[src/rtl/calc_entry_ctrl.sv]
// Keystroke sequencer for the calculator datapath: builds signed decimal operands,
// holds the pending operator, runs one execute cycle and latches result or error.
module calc_entry_ctrl #(
    parameter int NB         = 48,
    parameter int MAX_DIGITS = 12
) (
    input  logic          clk,
    input  logic          rst,
    input  logic          key_valid,
    input  logic [4:0]    key_code,
    output logic          key_ready,
    output logic [NB-1:0] calc_a,
    output logic [NB-1:0] calc_b,
    output logic [2:0]    calc_op,
    input  logic [NB-1:0] calc_result,
    output logic [NB-1:0] disp_value,
    output logic          disp_err
);

    typedef enum logic [2:0] {
        ENTRY_A = 3'd0,
        OP_WAIT = 3'd1,
        ENTRY_B = 3'd2,
        EXEC    = 3'd3,
        RESULT  = 3'd4,
        ERROR   = 3'd5
    } state_t;

    localparam int DW = $clog2(MAX_DIGITS + 1);
    localparam logic [DW-1:0] DIG_MAX = DW'(MAX_DIGITS);

    function automatic logic signed [NB-1:0] range_lim();
        logic signed [NB-1:0] v;
        v = 1;
        for (int i = 0; i < MAX_DIGITS; i++) begin
            v = v * $signed(NB'(10));
        end
        return v - 1;
    endfunction

    localparam logic signed [NB-1:0] POS_LIM = range_lim();
    localparam logic signed [NB-1:0] NEG_LIM = -POS_LIM;

    // x10 via shift-add at NB+4 bits; dig_cnt keeps the true value inside NB bits.
    function automatic logic [NB-1:0] mul10(input logic [NB-1:0] v);
        logic [NB+3:0] ext;
        ext = {{4{v[NB-1]}}, v};
        ext = (ext << 3) + (ext << 1);
        return ext[NB-1:0];
    endfunction

    state_t        state_q, state_d;
    logic [NB-1:0] acc_a_q, acc_a_d;
    logic [NB-1:0] acc_b_q, acc_b_d;
    logic [2:0]    op_q, op_d;
    logic [2:0]    next_op_q, next_op_d;
    logic          chain_q, chain_d;
    logic [DW-1:0] dig_cnt_q, dig_cnt_d;
    logic          neg_q, neg_d;
    logic [NB-1:0] calc_a_q, calc_a_d;
    logic [NB-1:0] calc_b_q, calc_b_d;
    logic [2:0]    calc_op_q, calc_op_d;
    logic [NB-1:0] disp_value_q, disp_value_d;
    logic          disp_err_q, disp_err_d;

    logic          key_acc;
    logic          is_digit, is_op, is_eq, is_clr, is_neg;
    logic [4:0]    op_sub;
    logic [2:0]    op_code;
    logic [NB-1:0] d_ext;
    logic          d_nonzero;
    logic          digit_ok;
    logic [NB-1:0] ent_a, ent_b;
    logic          exec_err;

    assign key_ready  = ~rst && (state_q != EXEC);
    assign key_acc    = key_valid && key_ready;

    assign is_digit   = (key_code <= 5'd9);
    assign is_op      = (key_code >= 5'd10) && (key_code <= 5'd14);
    assign is_eq      = (key_code == 5'd15);
    assign is_clr     = (key_code == 5'd16);
    assign is_neg     = (key_code == 5'd17);
    assign op_sub     = key_code - 5'd10;
    assign op_code    = op_sub[2:0];
    assign d_ext      = {{(NB-4){1'b0}}, key_code[3:0]};
    assign d_nonzero  = (key_code[3:0] != 4'd0);
    assign digit_ok   = (dig_cnt_q < DIG_MAX);

    assign ent_a = neg_q ? (mul10(acc_a_q) - d_ext) : (mul10(acc_a_q) + d_ext);
    assign ent_b = neg_q ? (mul10(acc_b_q) - d_ext) : (mul10(acc_b_q) + d_ext);

    // Divide-by-zero and negative exponent are decided before the result is looked at.
    always_comb begin
        exec_err = 1'b0;
        if (op_q == 3'd3 && acc_b_q == '0) begin
            exec_err = 1'b1;
        end else if (op_q == 3'd4 && acc_b_q[NB-1]) begin
            exec_err = 1'b1;
        end else if ($signed(calc_result) > POS_LIM || $signed(calc_result) < NEG_LIM) begin
            exec_err = 1'b1;
        end
    end

    always_comb begin
        state_d      = state_q;
        acc_a_d      = acc_a_q;
        acc_b_d      = acc_b_q;
        op_d         = op_q;
        next_op_d    = next_op_q;
        chain_d      = chain_q;
        dig_cnt_d    = dig_cnt_q;
        neg_d        = neg_q;
        calc_a_d     = calc_a_q;
        calc_b_d     = calc_b_q;
        calc_op_d    = calc_op_q;
        disp_value_d = disp_value_q;
        disp_err_d   = disp_err_q;

        case (state_q)
            ENTRY_A: begin
                if (key_acc) begin
                    if (is_digit) begin
                        if (digit_ok) begin
                            acc_a_d = ent_a;
                            if (acc_a_q != '0 || d_nonzero) dig_cnt_d = dig_cnt_q + 1'b1;
                        end
                    end else if (is_neg) begin
                        neg_d   = ~neg_q;
                        acc_a_d = -acc_a_q;
                    end else if (is_op) begin
                        op_d      = op_code;
                        neg_d     = 1'b0;
                        dig_cnt_d = '0;
                        state_d   = OP_WAIT;
                    end
                end
            end
            OP_WAIT: begin
                if (key_acc) begin
                    if (is_digit) begin
                        acc_b_d   = d_ext;
                        neg_d     = 1'b0;
                        dig_cnt_d = DW'(d_nonzero);
                        state_d   = ENTRY_B;
                    end else if (is_neg) begin
                        acc_b_d   = '0;
                        neg_d     = 1'b1;
                        dig_cnt_d = '0;
                        state_d   = ENTRY_B;
                    end else if (is_op) begin
                        op_d = op_code;
                    end
                end
            end
            ENTRY_B: begin
                if (key_acc) begin
                    if (is_digit) begin
                        if (digit_ok) begin
                            acc_b_d = ent_b;
                            if (acc_b_q != '0 || d_nonzero) dig_cnt_d = dig_cnt_q + 1'b1;
                        end
                    end else if (is_neg) begin
                        neg_d   = ~neg_q;
                        acc_b_d = -acc_b_q;
                    end else if (is_op || is_eq) begin
                        chain_d   = is_op;
                        next_op_d = is_op ? op_code : next_op_q;
                        calc_a_d  = acc_a_q;
                        calc_b_d  = acc_b_q;
                        calc_op_d = op_q;
                        state_d   = EXEC;
                    end
                end
            end
            EXEC: begin
                if (exec_err) begin
                    disp_err_d = 1'b1;
                    state_d    = ERROR;
                end else begin
                    acc_a_d   = calc_result;
                    acc_b_d   = '0;
                    neg_d     = 1'b0;
                    dig_cnt_d = '0;
                    if (chain_q) begin
                        op_d    = next_op_q;
                        state_d = OP_WAIT;
                    end else begin
                        state_d = RESULT;
                    end
                end
            end
            RESULT: begin
                if (key_acc) begin
                    if (is_digit) begin
                        acc_a_d   = d_ext;
                        neg_d     = 1'b0;
                        dig_cnt_d = DW'(d_nonzero);
                        state_d   = ENTRY_A;
                    end else if (is_neg) begin
                        acc_a_d = -acc_a_q;
                    end else if (is_op) begin
                        op_d      = op_code;
                        neg_d     = 1'b0;
                        dig_cnt_d = '0;
                        state_d   = OP_WAIT;
                    end
                end
            end
            ERROR: begin
            end
            default: begin
                state_d = ENTRY_A;
            end
        endcase

        case (state_q)
            ENTRY_A, OP_WAIT, RESULT: disp_value_d = acc_a_q;
            ENTRY_B:                  disp_value_d = acc_b_q;
            ERROR:                    disp_value_d = '0;
            default:                  disp_value_d = disp_value_q;
        endcase

        // key_ready is low in EXEC, so clear can never abort an execute.
        if (key_acc && is_clr) begin
            state_d      = ENTRY_A;
            acc_a_d      = '0;
            acc_b_d      = '0;
            op_d         = '0;
            next_op_d    = '0;
            chain_d      = 1'b0;
            dig_cnt_d    = '0;
            neg_d        = 1'b0;
            disp_value_d = '0;
            disp_err_d   = 1'b0;
        end
    end

    always_ff @(posedge clk) begin
        if (rst) begin
            state_q      <= ENTRY_A;
            acc_a_q      <= '0;
            acc_b_q      <= '0;
            op_q         <= '0;
            next_op_q    <= '0;
            chain_q      <= 1'b0;
            dig_cnt_q    <= '0;
            neg_q        <= 1'b0;
            calc_a_q     <= '0;
            calc_b_q     <= '0;
            calc_op_q    <= '0;
            disp_value_q <= '0;
            disp_err_q   <= 1'b0;
        end else begin
            state_q      <= state_d;
            acc_a_q      <= acc_a_d;
            acc_b_q      <= acc_b_d;
            op_q         <= op_d;
            next_op_q    <= next_op_d;
            chain_q      <= chain_d;
            dig_cnt_q    <= dig_cnt_d;
            neg_q        <= neg_d;
            calc_a_q     <= calc_a_d;
            calc_b_q     <= calc_b_d;
            calc_op_q    <= calc_op_d;
            disp_value_q <= disp_value_d;
            disp_err_q   <= disp_err_d;
        end
    end

    assign calc_a     = calc_a_q;
    assign calc_b     = calc_b_q;
    assign calc_op    = calc_op_q;
    assign disp_value = disp_value_q;
    assign disp_err   = disp_err_q;

endmodule
[config.mk]
export PLATFORM = asap7
export DESIGN_NAME = calc_entry_ctrl
export DESIGN_NICKNAME = d
export VERILOG_FILES = /design/src/rtl/calc_entry_ctrl.sv
export SDC_FILE = /design/constraint.sdc
export NUM_CORES = 1
export LEC_CHECK = 0
export BUFFER_PORTS_ARGS = -buffer_cell BUFx3_ASAP7_75t_R
export CAP_MARGIN = 20
export CORE_ASPECT_RATIO = 2
export CORE_MARGIN = 1
export CORE_UTILIZATION = 50
export CORNER = BC
export CTS_BUF_LIST = BUFx4_ASAP7_75t_R BUFx8_ASAP7_75t_R BUFx16f_ASAP7_75t_R
export CTS_CLUSTER_DIAMETER = 30
export CTS_CLUSTER_SIZE = 30
export DETAILED_ROUTE_END_ITERATION = 12
export MAX_ROUTING_LAYER = M5
export PLACE_DENSITY = 0.79
export SYNTH_ARGS = -nofsm -noshare
export SYNTH_HDL_FRONTEND = slang
export SYNTH_SLANG_ARGS = --single-unit
export TNS_END_PERCENT = 10
[constraint.sdc]
# times in ps, capacitances in fF
create_clock -name clk -period 520 [get_ports clk]
set_input_delay 104 -clock clk [delete_from_list [all_inputs] [get_ports clk]]
set_output_delay 104 -clock clk [all_outputs]
set_load 5 [all_outputs]
==> key figures, run 1 <==
Outcome
  • Run status: finished clean

Clock network
  • CTS Buffer Depth: 3
  • Post-CTS sizing: 0
  • Post-CTS setup repair buffer count: 0
  • Hold Buf Count CTS: 0
  • # H-tree levels: 1
  • Root buffer cell: BUFx8
  • CTS tree: done
  • Clk slew on worst S/H paths: 19 ps
  • CTS Buf Count: 12
  • Clock sink count: 259
  • Worst-Skew Late Latency: 70 ps

STA
  • Final hold violation count: 0
  • Pin slew with the least headroom to its limit: 167 ps
  • Clock Skews: 10.6 ps
  • Fin Setup TNS: 0 ps
  • Max Slew Vio Count: 0
  • Max Freq: 2080 MHz
  • RSZ-0062 raised after global routing: false
  • Final period utilization: 92.6%
  • Min Tclk post-route: 482 ps
  • Normalized max-slew margin: 47.8%
  • Final setup fails: 0

Logic synthesis
  • Yosys cell types: 46
  • Sequential area share after synthesis: 17.1%
  • Async S/R FF share, synth: 0%
  • Ys flop type: DFFHQNx1
  • #FFs+latches synth: 259
  • Syn_area_per_cell: 0.114 µm²
  • Cells after Synth: 3859
  • YS warnings: 1
  • Synthesized area: 442 µm²
  • Mapped Nets: 3921

Floorplan
  • Row count: 155
  • I/O pin cnt: 205
  • Chip height: 44.0 µm
  • Area of the core: 877 µm²
  • Die area: 1010 µm²
  • Initial Util: 50.4%
  • Die X: 23.0 µm

Worst setup path
  • WP data required: 584 ps
  • CP Launch Type: flop
  • Crit path max-delay cell type: DFFHQNx1
  • CP bufs+invs: 1
  • Peak per-stage delay on the critical path: 78 ps
  • Reg-to-reg slack, setup: 38 ps
  • R2r startpoint: acc_a_q[12]$_SDFFE_PP0P_
  • CP Max Fanout: 17
  • CP arrival: 545 ps
  • Crit-path cells: INVx1 -> OR3x1 -> AO22x1 -> AOI211x1 -> AOI211x1 -> XNOR2x2 -> AND3x1 -> AND5x1 -> AND5x1 -> AO32x1 -> XNOR2x2 -> AO222x2 -> OA211x2
  • Setup crit end kind: flop
  • Critical Setup Path Class: flop to flop
  • Reg2reg end: acc_a_q[39]$_SDFFE_PP0P_
  • FF-to-FF path depth: 13
  • Crit-path leading delay family: compound AO/OA/AOI/OAI gates
  • CP Depth: 13

Min path
  • Hold path endpoint: next_op_q[0]$_SDFFE_PP0P_
  • Hold Path Class: flop to flop
  • Worst Hold Launch: next_op_q[0]$_SDFFE_PP0P_
  • Hold depth: 1

Global route
  • GRT Util Overall: 21.3%
  • Busiest grt layer: M3
  • Routing usage on M3: 39.3%
  • Largest net degree at the start of global routing: 74
  • GRT M2 Usage: 28.0%
  • Global-route M4 utilization: 1.47%
  • Vias in the first global route: 34300
  • First-pass GRT wire length: 20500 µm
  • GRT Residual Overflow: 0

Flow run
  • Max cap viols: 0

Pwr
  • LEAKAGE: 0.343 µW
  • Power Dens Cells: 4770 nW/µm²
  • Pwr Total: 2200 µW
  • VDD IR max: 4.10 mV

Detailed routing
  • DRT antenna net count: 0
  • Total wire length: 14600 µm
  • Via count: 39400
  • TritonRoute pass-1 iters: 6
  • Routed len/inst: 3.48 µm
  • Initial DRC Count: 1119
  • Via-to-Cell Ratio: 9.41
  • Remaining DRCs: 0

Place
  • Placed insts: 4173
  • IO buf count: 204
  • Gpl congestion: 0.813
  • Post-DP HPWL: 11700 µm

Final layout
  • Fillers: 4752
  • # diodes: 0
  • Layout Cells excl Fill: 4188
  • Share of cells above drive strength 1: 38.6%
  • Synth-to-layout area growth: 4.21%
  • Layout Nets: 3940
-- flip-flops by register name (all words and copies together), names as in the netlist --
name and flops:
acc_b_q 48, chain_q 1, disp_value 48, disp_err 1
acc_a_q 48, calc_a 48, neg_q 1, op_q 3
calc_op 3, dig_cnt_q 4, calc_b 48, state_q 3
next_op_q 3
-- layout by cell type (no fill, tap or decap), types with 11 or more instances in the layout --
cell type,count
AO211x2,15
AO221x1,72
NAND3x1,25
NAND2x1,274
AO22x1,62
NOR2x1,79
OA21x2,199
BUFx3,324
OR2x2,75
XOR2x2,78
OR3x1,201
AO32x1,91
AO21x1,376
AO222x2,15
AND2x2,174
AND5x1,69
INVx1,309
XNOR2x2,254
OAI21x1,49
OA211x2,271
AND4x1,96
AND3x1,241
BUFx16f,11
AOI211x1,22
NOR3x1,32
OR5x1,14
MAJx2,26
AOI21x1,45
DFFHQNx1,259
OR4x1,39
-- worst register-to-register path: stages, from the launching register on --
cell      delay (ps)
DFFHQNx1          78
INVx1             34
OR3x1             30
AO22x1            35
AOI211x1          27
AOI211x1          26
XNOR2x2           32
AND3x1            28
AND5x1            47
AND5x1            40
AO32x1            24
XNOR2x2           27
AO222x2           31
OA211x2           23
-- cells by family (layout without fill, tap and decap cells) --
family / count (synthesis) / count (layout) / share of synthesized area [%]
compound gates: 1262 / 1262 / 32.4
xor+xnor: 335 / 335 / 12.2
fa+ha+maj: 32 / 32 / 1.05
buf+inv: 642 / 661 / 8.73
flops: 259 / 259 / 17.1
simple gates: 1329 / 1329 / 28.6
-- per-stage QoR --
| stage | util (%) | hold slack [ps] | area, µm² | setup WS [ps] |
|---|---|---|---|---|
| floorplan | - | 42.4 | 442 | 36.6 |
| global placement | 52.0 | 44.1 | 456 | 37.1 |
| detailed placement | 52.0 | 43.7 | 456 | 32.8 |
| CTS | 52.5 | 45.0 | 460 | 46.8 |
| global route | 52.5 | 47.4 | 460 | 35.2 |
| finish | 52.5 | 45.4 | 460 | 38.4 |
-- Yosys cell counts (79+ instances only) --
library cell	instances	area, µm²
NOR2x1	79	6.91
AO21x1	377	33.0
OA211x2	271	31.6
AND2x2	174	15.2
XNOR2x2	254	40.7
OA21x2	199	20.3
BUFx2	294	21.4
AO32x1	91	10.6
AND3x1	241	21.1
OR3x1	201	17.6
NAND2x1	275	24.1
INVx1	310	13.6
AND4x1	96	9.80
DFFHQNx1	259	75.5
-- worst max path at each step --
stage | endpoint | from | slack, ps
CTS | acc_a_q[39]$_SDFFE_PP0P_ | acc_a_q[12]$_SDFFE_PP0P_ | 47
finish | acc_a_q[39]$_SDFFE_PP0P_ | acc_a_q[12]$_SDFFE_PP0P_ | 38
global route | acc_a_q[39]$_SDFFE_PP0P_ | acc_a_q[12]$_SDFFE_PP0P_ | 35
detailed placement | acc_b_q[47]$_SDFFE_PP0P_ | key_code[2] | 33
floorplan | acc_b_q[47]$_SDFFE_PP0P_ | acc_b_q[1]$_SDFFE_PP0P_ | 37
global placement | acc_b_q[47]$_SDFFE_PP0P_ | key_code[2] | 37
-- layout make-up --
cell class              instances  area (µm²)  share of cell area, %
repair buffers                335        30.1                   6.54
clock buffers                  13        3.73                  0.811
multi-input cells            2958         328                   71.2
well taps                     310        9.04                   1.96
flip-flops and latches        259        75.5                   16.4
inverters                     312        13.7                   2.97
clock inverters                 1       0.321                 0.0697
-- power breakdown --
group / total (µW) / switching (µW) / internal [µW]
Sequential: 823 / 42.4 / 781
Clock: 478 / 272 / 205
Combinational: 897 / 479 / 417
-- routing by layer --
layer | vias up | part of all wire (%) | routed length [µm]
M1 | 14100 | - | -
M2 | 21300 | 25 | 3690
M3 | 3349 | 55 | 8060
M4 | 636 | 9.8 | 1430
M5 | 0 | 9.6 | 1400
M6 | 0 | 0 | 0
M7 | - | 0 | 0
(Power assumes the default switching activity.)
==> inputs of run 2 (changes only) <==
--- a/config.mk
+++ b/config.mk
@@ -5,7 +5,6 @@
 export SDC_FILE = /design/constraint.sdc
 export NUM_CORES = 1
 export LEC_CHECK = 0
-export BUFFER_PORTS_ARGS = -buffer_cell BUFx3_ASAP7_75t_R
 export CAP_MARGIN = 20
 export CORE_ASPECT_RATIO = 2
 export CORE_MARGIN = 1
@@ -15,9 +14,9 @@
 export CTS_CLUSTER_DIAMETER = 30
 export CTS_CLUSTER_SIZE = 30
 export DETAILED_ROUTE_END_ITERATION = 12
+export DONT_BUFFER_PORTS = 1
 export MAX_ROUTING_LAYER = M5
-export PLACE_DENSITY = 0.79
+export PLACE_DENSITY = 0.77
 export SYNTH_ARGS = -nofsm -noshare
 export SYNTH_HDL_FRONTEND = slang
 export SYNTH_SLANG_ARGS = --single-unit
-export TNS_END_PERCENT = 10
==> run 2 against run 1 <==
Net effect:
- clock skew rose by 2.1 ps
- core utilization is 2.2 points lower
- maximum frequency decreased by 4.2%
- die area stayed put
- sequential share of layout area rose by 0.72 points
- highest routed layer unchanged
- largest power group unchanged
- critical path type unchanged
- combinational power is 4.7% lower
- register-to-register slack worse by 21 ps
- count of clock-buffer cells in the layout did not move
- critical endpoint is now acc_a_q[41]$_SDFFE_PP0P_
==> key figures, run 2 (synthesized netlist as in run 1, its figures left out) <==
Detailed routing
  • M2 Wirelength: 3620 µm (-2.0%)
  • Via-to-Cell Ratio: 9.65 (+2.5%)
  • TritonRoute pass-1 iters: 5 (-1)
  • M4 routed WL: 1570 µm (+9.9%)
  • Remaining DRCs: 0 (unchanged)
  • Total wire length: 14700 µm (+1.0%)
  • DRT antenna net count: 0 (unchanged)
  • Initial DRC Count: 1260 (+13%)
  • Top Metal Used: M5
  • DR WL M3: 8070 µm (about the same)
  • Routed len/inst: 3.71 µm (+6.5%)
  • Via count: 38300 (-2.8%)

Place
  • Gpl congestion: 0.798 (-1.8%)
  • Placed insts: 3956 (-5.2%)
  • IO buf count: 0 (-100%)
  • Post-DP HPWL: 11800 µm (+0.82%)

STA
  • Clock Skews: 12.7 ps (+2.07 ps)
  • Normalized max-slew margin: 15.5% (-32 points)
  • Fin Setup TNS: 0 ps (unchanged)
  • Final hold violation count: 0 (unchanged)
  • Final period utilization: 96.7% (+4.1 points)
  • Final setup fails: 0 (unchanged)
  • RSZ-0062 raised after global routing: false
  • Pin slew with the least headroom to its limit: 270 ps (+103 ps)
  • Max Slew Vio Count: 0 (unchanged)
  • Hold Worst Slack: 31.0 ps (-14.4 ps)
  • Max Freq: 1990 MHz (-4.2%)
  • Min Tclk post-route: 503 ps (+21.1 ps)

Outcome
  • Run status: finished clean

Pwr
  • Clk pwr share: 22.1% (+0.4 points)
  • Power Dens Cells: 4890 nW/µm² (+2.4%)
  • Switching part of the total: 36.0% (-0.16 points)
  • Psw: 775 µW (-2.3%)
  • LEAKAGE: 0.323 µW (-6.0%)
  • Pwr Total: 2160 µW (-1.9%)
  • Int Pwr: 1380 µW (-1.6%)
  • Seq pwr share: 38.2% (+0.7 points)
  • Gate power share: 39.7% (-1.1 points)
  • VDD IR max: 3.58 mV (-13%)

Floorplan
  • Die area: 1010 µm² (unchanged)
  • Area of the core: 877 µm² (unchanged)
  • Die X: 23.0 µm (unchanged)
  • I/O pin cnt: 205 (unchanged)
  • Row count: 155 (unchanged)
  • Initial Util: 50.4% (unchanged)
  • Chip height: 44.0 µm (unchanged)

Worst setup path
  • WP data required: 576 ps (-8 ps)
  • CP Launch Type: flop
  • CP bufs+invs: 1 (unchanged)
  • Critical Setup Path Class: flop to flop
  • CP arrival: 559 ps (+14 ps)
  • Crit-path leading delay family: simple AND/OR/NAND/NOR gates
  • Setup crit end kind: flop
  • Crit path max-delay cell type: FAx1
  • CP Max Fanout: 13 (-4)
  • Crit-path cells: FAx1 -> INVx1 -> OAI21x1 -> OR2x2 -> AOI211x1 -> AND2x2 -> AND5x1 -> AND3x1 -> AND4x1 -> AND5x1 -> OAI21x1 -> AOI21x1 -> OA211x2
  • Peak per-stage delay on the critical path: 111 ps (+33 ps)

Clock network
  • Post-CTS setup repair buffer count: 0 (unchanged)
  • Clock sink count: 259 (unchanged)
  • Hold Buf Count CTS: 0 (unchanged)
  • # H-tree levels: 1 (unchanged)
  • Worst-Skew Late Latency: 74 ps (+3 ps)
  • Post-CTS sizing: 0 (unchanged)
  • Clk slew on worst S/H paths: 35 ps (+16 ps)
  • CTS Buffer Depth: 3 (unchanged)
  • CTS tree: done
  • CTS Buf Count: 12 (unchanged)
  • Root buffer cell: BUFx8

Final layout
  • Most frequent cells in the layout: AO21x1 (376), INVx1 (309), NAND2x1 (274)
  • # diodes: 0 (unchanged)
  • Share of cells above drive strength 1: 35.0% (-3.6 points)
  • Synth-to-layout area growth: -0.155%
  • Layout Nets: 3723 (-5.5%)
  • Layout Cells excl Fill: 3971 (-5.2%)
  • Fillers: 4702 (-1.1%)
  • Most common cell after layout, fill and taps aside: AO21x1

Flow run
  • Max cap viols: 0 (unchanged)

Global route
  • Largest net degree at the start of global routing: 100 (+35%)
  • First-pass GRT wire length: 20600 µm (+0.44%)
  • Vias in the first global route: 33600 (-2.0%)
  • GRT Util Overall: 21.6% (+0.28 points)
  • GRT Residual Overflow: 0 (unchanged)

Min path
  • Hold Path Class: input pin to flop
[run 2: cell types whose count changed in the layout (fill, tap and decap cells not counted)]
cell	previous run	this run
BUFx3	324	112
BUFx6f	10	5
[run 2: final cells by class]
| cell class | instances | area [µm²] | share of cell area (%) |
|---|---|---|---|
| Sequential cell | 259 | 75.5 | 17.1 |
| Multi-Input combinational cell | 2958 | 328 | 74.3 |
| Inverter | 312 | 13.7 | 3.10 |
| Clock inverter | 1 | 0.321 | 0.0727 |
| Clock buffer | 13 | 3.73 | 0.846 |
| Timing Repair Buffer | 118 | 10.8 | 2.46 |
| Tap cell | 310 | 9.04 | 2.05 |
[run 2: worst register-to-register path, stage by stage, from the launching register on]
cell and delay, ps:
DFFHQNx1 76, FAx1 112, INVx1 30, OAI21x1 18, OR2x2 21, AOI211x1 21
AND2x2 26, AND5x1 42, AND3x1 40, AND4x1 27, AND5x1 33, OAI21x1 10
AOI21x1 13, OA211x2 23
[run 2: power by group through the flow]
stage / clock, µW / sequential, µW / combinational [µW]
floorplan: 0 / 823 / 769
global placement: 0 / 851 / 834
detailed placement: 0 / 851 / 837
CTS: 475 / 824 / 840
global route: 493 / 824 / 873
finish: 477 / 823 / 855
[run 2: final timing paths]
kind / startpoint / endpoint / slack (ps) / depth (start not counted)
worst max register to register: acc_a_q[3]$_SDFFE_PP0P_ / acc_a_q[41]$_SDFFE_PP0P_ / 17 / 13
worst min register to register: acc_a_q[47]$_SDFFE_PP0P_ / acc_a_q[47]$_SDFFE_PP0P_ / 45 / 1
worst min-delay path: calc_result[25] / acc_a_q[25]$_SDFFE_PP0P_ / 31 / 2
worst max-delay path: acc_a_q[3]$_SDFFE_PP0P_ / acc_a_q[41]$_SDFFE_PP0P_ / 17 / 13
[run 2: stage by stage]
| stage | worst slack, ps | area, µm² | utilization [%] |
|---|---|---|---|
| final | 17.3 | 441 | 50.3 |
| after global routing | 12.1 | 441 | 50.3 |
| after CTS | 25.7 | 441 | 50.3 |
| after detailed placement | 23.4 | 437 | 49.8 |
| after global placement | 26.5 | 437 | 49.8 |
| after floorplan | 36.6 | 442 | - |
[run 2: routing by layer]
metal  global-route usage, %  vias up
M2                      26.4    20800
M5                      10.1        0
M6                         -        0
M3                      39.4     3209
M1                         -    13700
M7                         -        -
M4                      3.78      635
==> inputs of run 3 (changes only) <==
--- a/config.mk
+++ b/config.mk
@@ -5,6 +5,7 @@
 export SDC_FILE = /design/constraint.sdc
 export NUM_CORES = 1
 export LEC_CHECK = 0
+export ABC_AREA = 1
 export CAP_MARGIN = 20
 export CORE_ASPECT_RATIO = 2
 export CORE_MARGIN = 1
==> run 3 against run 2 <==
Net effect:
- die area grew 12%
- non-clock buffer count shrank 53
- first-iteration DRC count shrank 46%
- cell count grew 23%
- clock skew shrank 4.2 ps
- routed wire length grew 5.6%
- combinational power grew to 2.5 times the previous value
- critical path depth grew 6
- register-to-register slack gained 17 ps
- clock power grew 8.4%
- critical path type unchanged
==> key figures, run 3 <==
Outcome
  • Run status: finished clean

Final layout
  • Final Util: 50.5% (+0.22 points)
  • Most common cell after layout, fill and taps aside: INVx1
  • # diodes: 0 (unchanged)
  • Share of cells above drive strength 1: 22.0% (-13 points)
  • Most frequent cells in the layout: INVx1 (668), NOR2x1 (635), NAND2x1 (566)
  • Layout Cells excl Fill: 4881 (+23%)
  • Synth-to-layout area growth: 0.242%
  • Layout Nets: 4612 (+24%)
  • Final instance area: 502 µm² (+14%)

Logic synthesis
  • Synth area leader: DFFHQNx1
  • Async S/R FF share, synth: 0% (unchanged)
  • Top post-synthesis cells by area: DFFHQNx1 (15%), NOR2x1 (11%), NAND2x1 (9.9%)
  • Syn_area_per_cell: 0.106 µm² (-7.0%)
  • Yosys cell types: 47 (+2.2%)
  • Top-count cell post-synth: INVx1
  • #FFs+latches synth: 259 (unchanged)
  • Ys flop type: DFFHQNx1
  • Sequential area share after synthesis: 15.1% (-2.0 points)
  • Yosys top cell area share: 15.1% (-2.0 points)
  • YS warnings: 1 (unchanged)
  • Mapped Nets: 4767 (+22%)
  • Cells after Synth: 4705 (+22%)
  • Synthesized area: 501 µm² (+13%)
  • Top cells by count, synth: INVx1 (673), NOR2x1 (636), NAND2x1 (567)

Flow run
  • Max cap viols: 0 (unchanged)

STA
  • Final hold violation count: 0 (unchanged)
  • Max Slew Vio Count: 0 (unchanged)
  • Min Tclk post-route: 486 ps (-16.7 ps)
  • Pin slew with the least headroom to its limit: 241 ps (-29.7 ps)
  • Clock Skews: 8.50 ps (-4.21 ps)
  • Final period utilization: 93.4% (-3.2 points)
  • Max Freq: 2060 MHz (+3.4%)
  • RSZ-0062 raised after global routing: false
  • Normalized max-slew margin: 24.8% (+9.3 points)
  • Final setup fails: 0 (unchanged)
  • Fin Setup TNS: 0 ps (unchanged)

Detailed routing
  • Initial DRC Count: 675 (-46%)
  • M2 Wirelength: 3710 µm (+2.6%)
  • DR WL M3: 8940 µm (+11%)
  • TritonRoute pass-1 iters: 4 (-1)
  • Top Metal Used: M5
  • M4 routed WL: 1400 µm (-11%)
  • Via-to-Cell Ratio: 8.26 (-14%)
  • Routed len/inst: 3.19 µm (-14%)
  • Total wire length: 15600 µm (+5.6%)
  • DRT antenna net count: 0 (unchanged)
  • Via count: 40300 (+5.2%)
  • Remaining DRCs: 0 (unchanged)

Worst setup path
  • CP Max Fanout: 16 (+3)
  • Critical Setup Path Class: flop to flop
  • CP arrival: 534 ps (-25 ps)
  • CP Launch Type: flop
  • WP data required: 568 ps (-9 ps)
  • Setup crit end kind: flop

Global route
  • First-pass GRT wire length: 22100 µm (+7.3%)
  • Largest net degree at the start of global routing: 77 (-23%)
  • Vias in the first global route: 36800 (+9.5%)
  • GRT Residual Overflow: 0 (unchanged)
  • GRT Util Overall: 20.8% (-0.76 points)

Pwr
  • VDD IR max: 3.33 mV (-7.1%)
  • Power Dens Cells: 7230 nW/µm² (+48%)
  • LEAKAGE: 0.336 µW (+4.3%)

Place
  • IO buf count: 0 (unchanged)
  • Placed insts: 4866 (+23%)
  • Placed cell areas: 497 µm² (+14%)
  • Gpl congestion: 0.841 (+5.4%)
  • Post-DP HPWL: 13100 µm (+11%)

Clock network
  • CTS Buffer Depth: 3 (unchanged)
  • CTS tree: done
  • Root buffer cell: BUFx16f
  • Hold Buf Count CTS: 0 (unchanged)
  • # H-tree levels: 1 (unchanged)
  • Worst-Skew Late Latency: 62 ps (-12 ps)
  • Post-CTS setup repair buffer count: 0 (unchanged)
  • Clk slew on worst S/H paths: 21 ps (-14 ps)
  • Clock sink count: 259 (unchanged)
  • CTS Buf Count: 12 (unchanged)
  • Post-CTS sizing: 0 (unchanged)

Floorplan
  • Die X: 24.4 µm (+5.9%)
  • Die area: 1140 µm² (+12%)
  • Row count: 165 (+6.5%)
  • I/O pin cnt: 205 (unchanged)
  • Area of the core: 994 µm² (+13%)
  • Chip height: 46.8 µm (+6.2%)
  • Initial Util: 50.4% (about the same)

Min path
  • Hold Path Class: flop to flop
-- run 3: changes by cell type in the layout (fill, tap and decap cells not counted), moves of 170 or more --
cell and delta:
NAND2x1 +292, OR3x1 -189, OA21x2 +170, OAI21x1 +300, OA211x2 -264, NOR2x1 +556, INVx1 +359, XNOR2x2 -202
AOI21x1 +251
-- run 3: worst paths after layout --
path | start | to | slack [ps] | cells after the start
setup / recovery | acc_b_q[3]$_SDFFE_PP0P_ | acc_a_q[31]$_SDFFE_PP0P_ | 34 | 19
hold reg to reg | next_op_q[2]$_SDFFE_PP0P_ | next_op_q[2]$_SDFFE_PP0P_ | 38 | 1
hold / removal | next_op_q[2]$_SDFFE_PP0P_ | next_op_q[2]$_SDFFE_PP0P_ | 38 | 1
setup reg to reg | acc_b_q[3]$_SDFFE_PP0P_ | acc_a_q[31]$_SDFFE_PP0P_ | 34 | 19
-- run 3: final cells by class --
type / count / area, µm²
fill: 5421 / 492
multi-input combinational: 3508 / 374
sequential: 259 / 75.5
inverter: 704 / 31.4
tap: 330 / 9.62
timing repair buffer: 65 / 6.59
clock buffer: 14 / 4.27
clock inverter: 1 / 0.321
-- run 3: power by group --
group | internal, µW | switching (µW) | leakage, µW
registers | 827 | 102 | 0.0426
clock network | 237 | 279 | 0.00445
logic | 811 | 1370 | 0.289
total | 1880 | 1750 | 0.336
-- run 3: metrics by stage --
step                hold WS (ps)  setup WS (ps)  power, µW
floorplan                   34.8            102       2870
CTS                         37.6           46.3       3600
finish                      37.8           34.1       3630
global route                39.4           26.6       3700
detailed placement          37.4           42.9       3100
global placement            37.2           47.6       3080
-- run 3: metal layers --
layer / vias up / GRT usage [%]
M1: 15000 / -
M2: 22000 / 24.6
M3: 2733 / 39.7
M4: 638 / 2.63
M5: 0 / 9.53
M6: 0 / -
M7: - / -
-- run 3: cells by family after synthesis --
| group | count (synthesis) | share of synthesized area (%) |
|---|---|---|
| compound gates | 1392 | 30.3 |
| xor+xnor | 202 | 6.47 |
| fa+ha+maj | 25 | 0.742 |
| buf+inv | 938 | 10.2 |
| flops | 259 | 15.1 |
| simple gates | 1889 | 37.1 |
-- run 3: critical path, stage by stage, from the launching register on --
cell and delay [ps]:
DFFHQNx1 67, NAND2x1 27, NOR2x2 16, NAND2x2 16
NOR2x2 17, NAND2x2 18, NOR2x2 13, NAND2x2 13
NOR2x2 14, NAND3x1 18, NOR3x1 20, NAND3x2 20
NOR3x2 16, NAND3x1 22, NOR3x1 14, OAI21x1 38
NAND2x2 39, BUFx6f 29, AO21x1 26, NOR2x1 9
